`src/rtl/output_port_uart_tx_pkg.sv`:
```
// Shared constants for the CPU output-port UART transmitter.
// Hex-text mode constants and helper exist only when OUTPUT_PORT_HEX_EN is defined.
package output_port_uart_tx_pkg;

    typedef enum logic [1:0] {
        ST_IDLE  = 2'd0,
        ST_START = 2'd1,
        ST_DATA  = 2'd2,
        ST_STOP  = 2'd3
    } tx_state_e;

    localparam int UART_DATA_BITS = 8;
    localparam int UART_STOP_BITS = 1;

`ifdef OUTPUT_PORT_HEX_EN
    localparam logic [7:0] ASCII_CR      = 8'h0D;
    localparam logic [7:0] ASCII_LF      = 8'h0A;
    localparam logic [7:0] ASCII_ZERO    = 8'h30;
    localparam logic [7:0] ASCII_UPPER_A = 8'h41;

    // Four hex digits followed by CR LF.
    localparam int BYTES_PER_WORD = 6;

    function automatic logic [7:0] hex_to_ascii(input logic [3:0] nib);
        if (nib < 4'd10) begin
            return ASCII_ZERO + {4'h0, nib};
        end
        return ASCII_UPPER_A + ({4'h0, nib} - 8'd10);
    endfunction
`else
    localparam int BYTES_PER_WORD = 2;
`endif

endpackage

```
`src/rtl/output_port_uart_tx_sync_fifo.sv`:
```
// Small synchronous FIFO; a push into a full FIFO is accepted only when a pop
// happens on the same edge, otherwise it is dropped and flagged.
module output_port_uart_tx_sync_fifo #(
    parameter int DataWidth     = 16,
    parameter int FifoAddrWidth = 2
) (
    input  logic                 Clk,
    input  logic                 Reset,
    input  logic                 push,
    input  logic                 pop,
    input  logic [DataWidth-1:0] din,
    output logic [DataWidth-1:0] dout,
    output logic                 full,
    output logic                 empty,
    output logic                 drop
);

    localparam int Depth = 1 << FifoAddrWidth;

    logic [DataWidth-1:0]     mem_q [Depth];
    logic [FifoAddrWidth-1:0] wr_ptr_q, wr_ptr_d;
    logic [FifoAddrWidth-1:0] rd_ptr_q, rd_ptr_d;
    logic [FifoAddrWidth:0]   count_q, count_d;
    logic                     push_ok;
    logic                     pop_ok;

    assign full    = (count_q == (FifoAddrWidth + 1)'(Depth));
    assign empty   = (count_q == '0);
    assign pop_ok  = pop && !empty;
    assign push_ok = push && (!full || pop_ok);
    assign drop    = push && !push_ok;
    assign dout    = mem_q[rd_ptr_q];

    always_comb begin
        wr_ptr_d = wr_ptr_q;
        rd_ptr_d = rd_ptr_q;
        count_d  = count_q;
        if (push_ok) begin
            wr_ptr_d = wr_ptr_q + 1'b1;
        end
        if (pop_ok) begin
            rd_ptr_d = rd_ptr_q + 1'b1;
        end
        case ({push_ok, pop_ok})
            2'b10:   count_d = count_q + 1'b1;
            2'b01:   count_d = count_q - 1'b1;
            default: count_d = count_q;
        endcase
    end

    always_ff @(posedge Clk) begin
        if (Reset) begin
            wr_ptr_q <= '0;
            rd_ptr_q <= '0;
            count_q  <= '0;
        end else begin
            wr_ptr_q <= wr_ptr_d;
            rd_ptr_q <= rd_ptr_d;
            count_q  <= count_d;
        end
    end

    // Storage carries no reset so it maps onto RAM; pointers alone define validity.
    always_ff @(posedge Clk) begin
        if (push_ok) begin
            mem_q[wr_ptr_q] <= din;
        end
    end

endmodule

```
`src/rtl/output_port_uart_tx.sv`:
```
// Captures CPU output-port words into a FIFO and sends them 8N1 on Tx, high byte first.
// Define OUTPUT_PORT_HEX_EN to send each word as four ASCII hex digits plus CR LF.
module output_port_uart_tx
    import output_port_uart_tx_pkg::*;
#(
    parameter int DataWidth     = 16,
    parameter int ClkPerBit     = 104,
    parameter int FifoAddrWidth = 2
) (
    input  logic                 Clk,
    input  logic                 Reset,
    input  logic                 OUT_Ld,
    input  logic [DataWidth-1:0] DIn,
    output logic                 Tx,
    output logic                 Busy,
    output logic                 Full,
    output logic                 Empty,
    output logic                 Overflow
);

    localparam int BaudWidth = $clog2(ClkPerBit);

    tx_state_e              state_q, state_d;
    logic [BaudWidth-1:0]   baud_q, baud_d;
    logic [2:0]             bit_q, bit_d;
    logic [2:0]             byte_q, byte_d;
    logic [DataWidth-1:0]   word_q, word_d;
    logic                   tx_q, tx_d;
    logic                   overflow_q, overflow_d;

    logic [DataWidth-1:0]   fifo_dout;
    logic                   fifo_full;
    logic                   fifo_empty;
    logic                   fifo_drop;
    logic                   pop;
    logic                   baud_end;
    logic [7:0]             cur_byte;

    output_port_uart_tx_sync_fifo #(
        .DataWidth     (DataWidth),
        .FifoAddrWidth (FifoAddrWidth)
    ) u_fifo (
        .Clk   (Clk),
        .Reset (Reset),
        .push  (OUT_Ld),
        .pop   (pop),
        .din   (DIn),
        .dout  (fifo_dout),
        .full  (fifo_full),
        .empty (fifo_empty),
        .drop  (fifo_drop)
    );

    assign pop      = (state_q == ST_IDLE) && !fifo_empty;
    assign baud_end = (baud_q == BaudWidth'(ClkPerBit - 1));

`ifdef OUTPUT_PORT_HEX_EN
    always_comb begin
        case (byte_q)
            3'd0:    cur_byte = hex_to_ascii(word_q[15:12]);
            3'd1:    cur_byte = hex_to_ascii(word_q[11:8]);
            3'd2:    cur_byte = hex_to_ascii(word_q[7:4]);
            3'd3:    cur_byte = hex_to_ascii(word_q[3:0]);
            3'd4:    cur_byte = ASCII_CR;
            default: cur_byte = ASCII_LF;
        endcase
    end
`else
    assign cur_byte = (byte_q == 3'd0) ? word_q[15:8] : word_q[7:0];
`endif

    always_comb begin
        state_d    = state_q;
        baud_d     = baud_q;
        bit_d      = bit_q;
        byte_d     = byte_q;
        word_d     = word_q;
        tx_d       = 1'b1;
        overflow_d = overflow_q | fifo_drop;

        // Tx is registered from the current state, so the line trails the FSM by one cycle.
        case (state_q)
            ST_IDLE: begin
                if (pop) begin
                    word_d  = fifo_dout;
                    byte_d  = 3'd0;
                    bit_d   = 3'd0;
                    baud_d  = '0;
                    state_d = ST_START;
                end
            end
            ST_START: begin
                tx_d   = 1'b0;
                baud_d = baud_q + BaudWidth'(1);
                if (baud_end) begin
                    baud_d  = '0;
                    bit_d   = 3'd0;
                    state_d = ST_DATA;
                end
            end
            ST_DATA: begin
                tx_d   = cur_byte[bit_q];
                baud_d = baud_q + BaudWidth'(1);
                if (baud_end) begin
                    baud_d = '0;
                    if (bit_q == 3'(UART_DATA_BITS - 1)) begin
                        bit_d   = 3'd0;
                        state_d = ST_STOP;
                    end else begin
                        bit_d = bit_q + 3'd1;
                    end
                end
            end
            ST_STOP: begin
                baud_d = baud_q + BaudWidth'(1);
                if (baud_end) begin
                    baud_d = '0;
                    if (bit_q == 3'(UART_STOP_BITS - 1)) begin
                        bit_d = 3'd0;
                        if (byte_q == 3'(BYTES_PER_WORD - 1)) begin
                            state_d = ST_IDLE;
                        end else begin
                            byte_d  = byte_q + 3'd1;
                            state_d = ST_START;
                        end
                    end else begin
                        bit_d = bit_q + 3'd1;
                    end
                end
            end
            default: state_d = ST_IDLE;
        endcase
    end

    always_ff @(posedge Clk) begin
        if (Reset) begin
            state_q    <= ST_IDLE;
            baud_q     <= '0;
            bit_q      <= '0;
            byte_q     <= '0;
            word_q     <= '0;
            tx_q       <= 1'b1;
            overflow_q <= 1'b0;
        end else begin
            state_q    <= state_d;
            baud_q     <= baud_d;
            bit_q      <= bit_d;
            byte_q     <= byte_d;
            word_q     <= word_d;
            tx_q       <= tx_d;
            overflow_q <= overflow_d;
        end
    end

    assign Tx       = tx_q;
    assign Busy     = !fifo_empty || (state_q != ST_IDLE);
    assign Full     = fifo_full;
    assign Empty    = fifo_empty;
    assign Overflow = overflow_q;

endmodule

```
`config.mk`:
```
export PLATFORM = ihp-sg13g2
export DESIGN_NAME = output_port_uart_tx
export DESIGN_NICKNAME = d
export VERILOG_FILES = /design/src/rtl/output_port_uart_tx_pkg.sv /design/src/rtl/output_port_uart_tx_sync_fifo.sv /design/src/rtl/output_port_uart_tx.sv
export SDC_FILE = /design/constraint.sdc
export NUM_CORES = 1
export LEC_CHECK = 0
export ABC_AREA = 0
export BUFFER_PORTS_ARGS = -buffer_cell sg13g2_buf_2
export CORE_AREA = 30 30 175 178
export CTS_CLUSTER_DIAMETER = 40
export DETAILED_ROUTE_END_ITERATION = 8
export DIE_AREA = 0 0 205 208
export SLEW_MARGIN = 20
export SYNTH_ARGS = -nofsm -noshare
export SYNTH_HDL_FRONTEND = slang
export SYNTH_SLANG_ARGS = --single-unit
```
`constraint.sdc`:
```
create_clock -name Clk -period 1.3 [get_ports Clk]
set_input_delay 0.195 -clock Clk [delete_from_list [all_inputs] [get_ports Clk]]
set_output_delay 0.195 -clock Clk [all_outputs]
set_load 0.02 [all_outputs]
```
==> qor.csv, run 1 <==
metric;value;unit
status;finished, violations left;
violations;max-fanout violations;
path_max_fanout;6;
post-route-cell-area;0.0109;mm2
syn_inst;409;
synth_area;0.00925;mm2
numPortBuffers;23;
cts_max_path_buffers;2;
rows;39;
initial_core_util;43.4;%
cts_made_buffers;17;
tightest_slew;0.260;ns
drv_slew;0;
cp_num_buf_inv;3;
seq_power_share;55.8;%
first_pass_iters;4;
die-width;205;um
hpwl;10700;um
die_y;208;um
dp_slack;0.0756;ns
grt_max_degree;17;
cts_tree;built;
crit_slowest_cell;dfrbpq_1;
fmax;812;MHz
total_power;10100;uW
holdWs;0.0738;ns
final_cells;575;
synth_cell_type_count;39;
first_global_vias;3472;
syn2layout_area_growth;18.0;%
dr_total_vias;3228;
hold_viol;0;
viasPerCell;5.61;
htree_num_levels;4;
syn_area_per_cell;22.6;um2
most-common-layout-cells;104 x dfrbpq_1, 104 x tiehi, 66 x mux2_1;
drv_fanout;1;
layout-drive-gt1-share;11.1;%
hold_buffers;0;
yosys_register_bits;104;
dp.cells;544;
arrival;1.04;ns
setup_slack;0.0679;ns
worstSetupEndpointType;output port;
drtIter0Drc;120;
crit_type;flip-flop to output port;
antenna_left;0;
antenna_cells;0;
slew-limit-headroom;89.6;%
n_fill_cell;1151;
pwr-share-clk;27.5;%
finalSetupViolations;0;
core-area;0.0213;mm2
pwr-share-comb;16.7;%
power.internal;8140;uW
drt_wl_total;13800;um
power_switching_share;19.1;%
leakagePower;0.717;uW
period_needed;1.23;ns
switchingPower;1920;uW
taps;0;
track_usage;4.55;%
grt_overflow;0;
grt_pass1_wl;22200;um
crit_path_start_kind;flip-flop;
gp_congestion;0.486;
wl_per_cell;23.9;um
required;1.11;ns
ys_seq_area_share;55.1;%
synth_flop_cell;dfrbpq_1;
dieArea;0.0426;mm2
fin_crit_sh;94.8;%
root_buffer;buf_8;
clock_latency;0.30;ns
ff_latch_area;0.00509;mm2
cts_num_sinks;104;
path_cells;buf_1 > nor3_2 > and2_2 > inv_1 > buf_2;
ys_warn_count;1;
clk_pin_slew_worst_paths;0.03;ns
place_area;0.0100;mm2
multi_input_area;0.00362;mm2
slowest_delay;0.17;ns
p_per_area;923;mW/mm2
cp_top_family;simple AND/OR/NAND/NOR gates;
maxCapViolCount;0;
fin_nets;588;
antenna_found_initial;0;
drcViolationCount;0;
ios;24;
skew;0.0198;ns
irDropWorstVdd;25600;uV
hold_path.class;input pin to flip-flop;
[cells in the mapped netlist, types with 4 or more instances]
library cell,instances,area (um2)
buf_4,5,72.6
nand2_1,39,283
inv_1,8,43.5
dfrbpq_1,104,5090
nand3b_1,6,76.2
and2_1,6,54.4
mux4_1,20,762
buf_8,9,212
nand2b_1,7,63.5
o21ai_1,10,90.7
nor3_1,6,54.4
a21oi_1,37,336
mux2_1,66,1200
buf_2,10,90.7
buf_1,8,58.1
nand3_1,8,72.6
nor2b_1,4,36.3
nor2_1,19,138
[metrics by stage]
step	util, %	TNS (ns)
2_1_floorplan	-	0
3_3_place_gp	47.2	0
3_5_place_dp	47.2	0
4_1_cts	50.9	0
5_1_grt	51.2	-0.0290
6_report	51.2	0
[repair_timing]
action                                  CTS  global route
setup buffers                             1             5
hold endpoints to repair                  0             0
endpoints found under the setup margin    1            26
resized for setup                         1             6
pin swaps                                 1             3
cloned                                    0             0
[final cells by class]
class	instances	area share, %
flip-flops and latches	104	46.7
clock buffers	17	6.87
multi-input cells	261	33.1
tie cells	104	6.92
clock inverters	8	0.399
repair buffers	71	5.42
inverters	10	0.565
[layer usage]
| metal | global-route usage [%] | up-vias | wire, um |
|---|---|---|---|
| Metal1 | - | 1775 | - |
| Metal2 | 11.7 | 1424 | 7660 |
| Metal3 | 7.06 | 29 | 6010 |
| Metal4 | 0 | 0 | 95 |
| Metal5 | 0 | - | 0 |
[power by group through the flow]
stage	Combinational [uW]	Clock [uW]	Sequential, uW
2_1_floorplan	1390	0	5550
3_3_place_gp	1620	0	5650
3_5_place_dp	1650	0	5660
4_1_cts	1670	2830	5630
5_1_grt	1850	2950	5680
6_report	1680	2770	5610
[final timing paths]
path / start / cells after the start / end / slack (ns)
hold reg to reg: word_q[0]$_SDFFE_PP0P_ / 2 / word_q[0]$_SDFFE_PP0P_ / 0.30
setup / recovery: u_fifo.count_q[1]$_SDFFE_PP0P_ / 5 / Busy / 0.07
setup reg to reg: state_q[1]$_SDFFE_PP0P_ / 7 / u_fifo.count_q[1]$_SDFFE_PP0P_ / 0.11
hold / removal: Reset / 2 / baud_q[5]$_SDFFE_PP0P_ / 0.07
[sequential cells by signal, summed over array words and instances, names as in the netlist]
register / count
u_fifo.mem_q: 64
word_q: 16
baud_q: 7
bit_q: 3
byte_q: 3
u_fifo.count_q: 3
state_q: 2
u_fifo.rd_ptr_q: 2
u_fifo.wr_ptr_q: 2
Overflow: 1
Tx: 1
[cells by family after synthesis]
logic type / share of synthesized area (%)
other: 0.0785
buffers and inverters: 5.85
and+or+nand+nor: 11.6
AOI/OAI and AO/OA: 5.61
DFF: 55.1
xor gates and xnor gates: 0.628
muxes: 21.2
Note: power is estimated with default switching activity, not from simulation.
==> run 2, diff against run 1 <==
==> constraint.sdc (replaced) <==
create_clock -name Clk -period 1.3 [get_ports Clk]
set_input_delay 0.26 -clock Clk [delete_from_list [all_inputs] [get_ports Clk]]
set_output_delay 0.26 -clock Clk [all_outputs]
set_load 0.02 [all_outputs]
==> run 2 against run 1 <==
  * The run still ends with max-fanout violations unresolved
  * Routed wire length grew 0.39%
  * Non-clock buffer count shrank 3
  * Via count is essentially flat
  * Sequential cell count is the same
  * Global-route usage grew 0.076 points
  * Critical path depth is the same
  * Worst hold slack gained 0.059 ns
  * Maximum frequency grew 1.1%
  * Combinational power is essentially flat
  * Critical endpoint unchanged
  * Highest routed layer is now Metal5
==> qor.csv, run 2 (synthesis gave the netlist of run 1 again) <==
metric;value;unit;change
status;finished, violations left;;
violations;max-fanout violations;;
antenna_cells;0;;unchanged
hold_path.class;input pin to flip-flop;;
drcViolationCount;0;;unchanged
period_needed;1.22;ns;-0.0133 ns
r2r_start;state_q[1]$_SDFFE_PP0P_;;
root_buffer;buf_8;;
required;1.04;ns;-0.07 ns
grt_max_degree;17;;unchanged
drt_wl_total;13800;um;+0.39%
wl_metal4;162;um;+71%
dr_total_vias;3226;;-0.062%
drtIter0Drc;130;;+8.3%
cts_max_path_buffers;2;;unchanged
rr_endpoint;u_fifo.count_q[1]$_SDFFE_PP0P_;;
fin_crit_sh;93.8;%;-1.0 points
hpwl;10700;um;-0.35%
rows;39;;unchanged
numPortBuffers;23;;unchanged
taps;0;;unchanged
first_global_vias;3504;;+0.92%
startpoint;u_fifo.count_q[1]$_SDFFE_PP0P_;;
drv_slew;0;;unchanged
most-common-layout-cells;104 x dfrbpq_1, 104 x tiehi, 66 x mux2_1;;
busiest_layer;Metal2;;
viasPerCell;5.64;;+0.46%
use_metal4;0;%;unchanged
syn2layout_area_growth;17.8;%;
metal3_length;6110;um;+1.6%
dieArea;0.0426;mm2;unchanged
tightest_slew;0.261;ns;+0.000403 ns
metal3_usage;7.33;%;+0.27 points
drv_fanout;1;;unchanged
leakagePower;0.712;uW;-0.73%
place_area;0.0100;mm2;about the same
ios;24;;unchanged
track_usage;4.63;%;+0.076 points
crit_type;flip-flop to output port;;
maxCapViolCount;0;;unchanged
hold_buffers;0;;unchanged
worstSetupEndpointType;output port;;
die-width;205;um;unchanged
use_metal2;11.7;%;unchanged
wl_metal2;7540;um;-1.5%
die_y;208;um;unchanged
crit_path_end;Busy;;
rr_worst_depth;7;;unchanged
max_flop_register;u_fifo.mem_q;;
final.setup.tns;0;ns;unchanged
skew;0.00518;ns;-0.0146 ns
core-area;0.0213;mm2;unchanged
cts_tree;built;;
irDropWorstVdd;11300;uV;-56%
fmax;821;MHz;+1.1%
grt_overflow;0;;unchanged
arrival;0.96;ns;-0.08 ns
wl_per_cell;24.2;um;+0.92%
rrSetupSlack;0.09;ns;-0.02 ns
layout-drive-gt1-share;11.7;%;+0.58 points
largest_reg_flops;64;;unchanged
cts_made_buffers;17;;unchanged
n_fill_cell;1179;;+2.4%
grt_pass1_wl;22700;um;+2.1%
fin_nets;585;;-0.51%
slew-limit-headroom;89.6;%;about the same
finalSetupViolations;0;;unchanged
final_util;51.2;%;-0.077 points
antenna_found_initial;0;;unchanged
clk_pin_slew_worst_paths;0.03;ns;about the same
antenna_left;0;;unchanged
holdWs;0.133;ns;+0.0591 ns
clock_latency;0.30;ns;about the same
post-route-cell-area;0.0109;mm2;-0.15%
hold_viol;0;;unchanged
crit_path_start_kind;flip-flop;;
first_pass_iters;4;;unchanged
p_per_area;924;mW/mm2;+0.16%
cts_num_sinks;104;;unchanged
path_max_fanout;6;;unchanged
gp_congestion;0.487;;+0.27%
htree_num_levels;4;;unchanged
initial_core_util;43.4;%;unchanged
top_regs;u_fifo.mem_q x64, word_q x16, baud_q x7;;
rsz0062_at_grt;no;;
run 2: changes by cell type in the layout (fill, tap and decap cells not counted):
cell   change
buf_2      +3
buf_1      -6
run 2: layout make-up:
cell class,count,area (um2),area share [%]
sequential,104,5090,46.8
multi-input combinational,261,3620,33.2
tie,104,755,6.93
clock buffer,17,749,6.88
timing repair buffer,68,575,5.28
inverter,10,61.7,0.566
clock inverter,8,43.5,0.400
run 2: how the worst min path moves through the flow:
stage / end / depth (start not counted) / startpoint
floorplan: word_q[13]$_SDFFE_PP0P_ / 2 / word_q[13]$_SDFFE_PP0P_
global placement: Overflow$_SDFF_PP0_ / 2 / Overflow$_SDFF_PP0_
detailed placement: Overflow$_SDFF_PP0_ / 2 / Overflow$_SDFF_PP0_
CTS: baud_q[5]$_SDFFE_PP0P_ / 2 / Reset
global route: baud_q[5]$_SDFFE_PP0P_ / 2 / Reset
finish: baud_q[5]$_SDFFE_PP0P_ / 2 / Reset
run 2: metal layers:
layer / share of wire [%] / vias up
Metal1: - / 1765
Metal2: 55 / 1419
Metal3: 44 / 40
Metal4: 1.2 / 2
Metal5: 0.043 / -
run 2: timing repair:
action                                  4_1_cts  5_1_grt
resized for setup                             1       10
hold endpoints to repair                      0        0
endpoints found under the setup margin        1       50
pin swaps                                     2        2
setup buffers                                 2        1
run 2: power by group:
part           internal [uW]  total, uW  switching, uW
Combinational            930       1680            746
Sequential              5350       5620            268
Clock                   1860       2780            917
run 2: critical path: stages, from the launching register on:
cell and delay, ns:
dfrbpq_1 0.18, buf_2 0.10, nor3_2 0.11, and2_2 0.13, inv_1 0.05, buf_2 0.10
run 2: metrics by stage:
step,std cells,power (uW),setup slack (ns)
after floorplan,512,6930,0.152
after global placement,544,7270,0.0997
after detailed placement,544,7320,0.0753
after CTS,571,10100,0.0424
after global routing,572,10500,0.00125
final,572,10100,0.0812
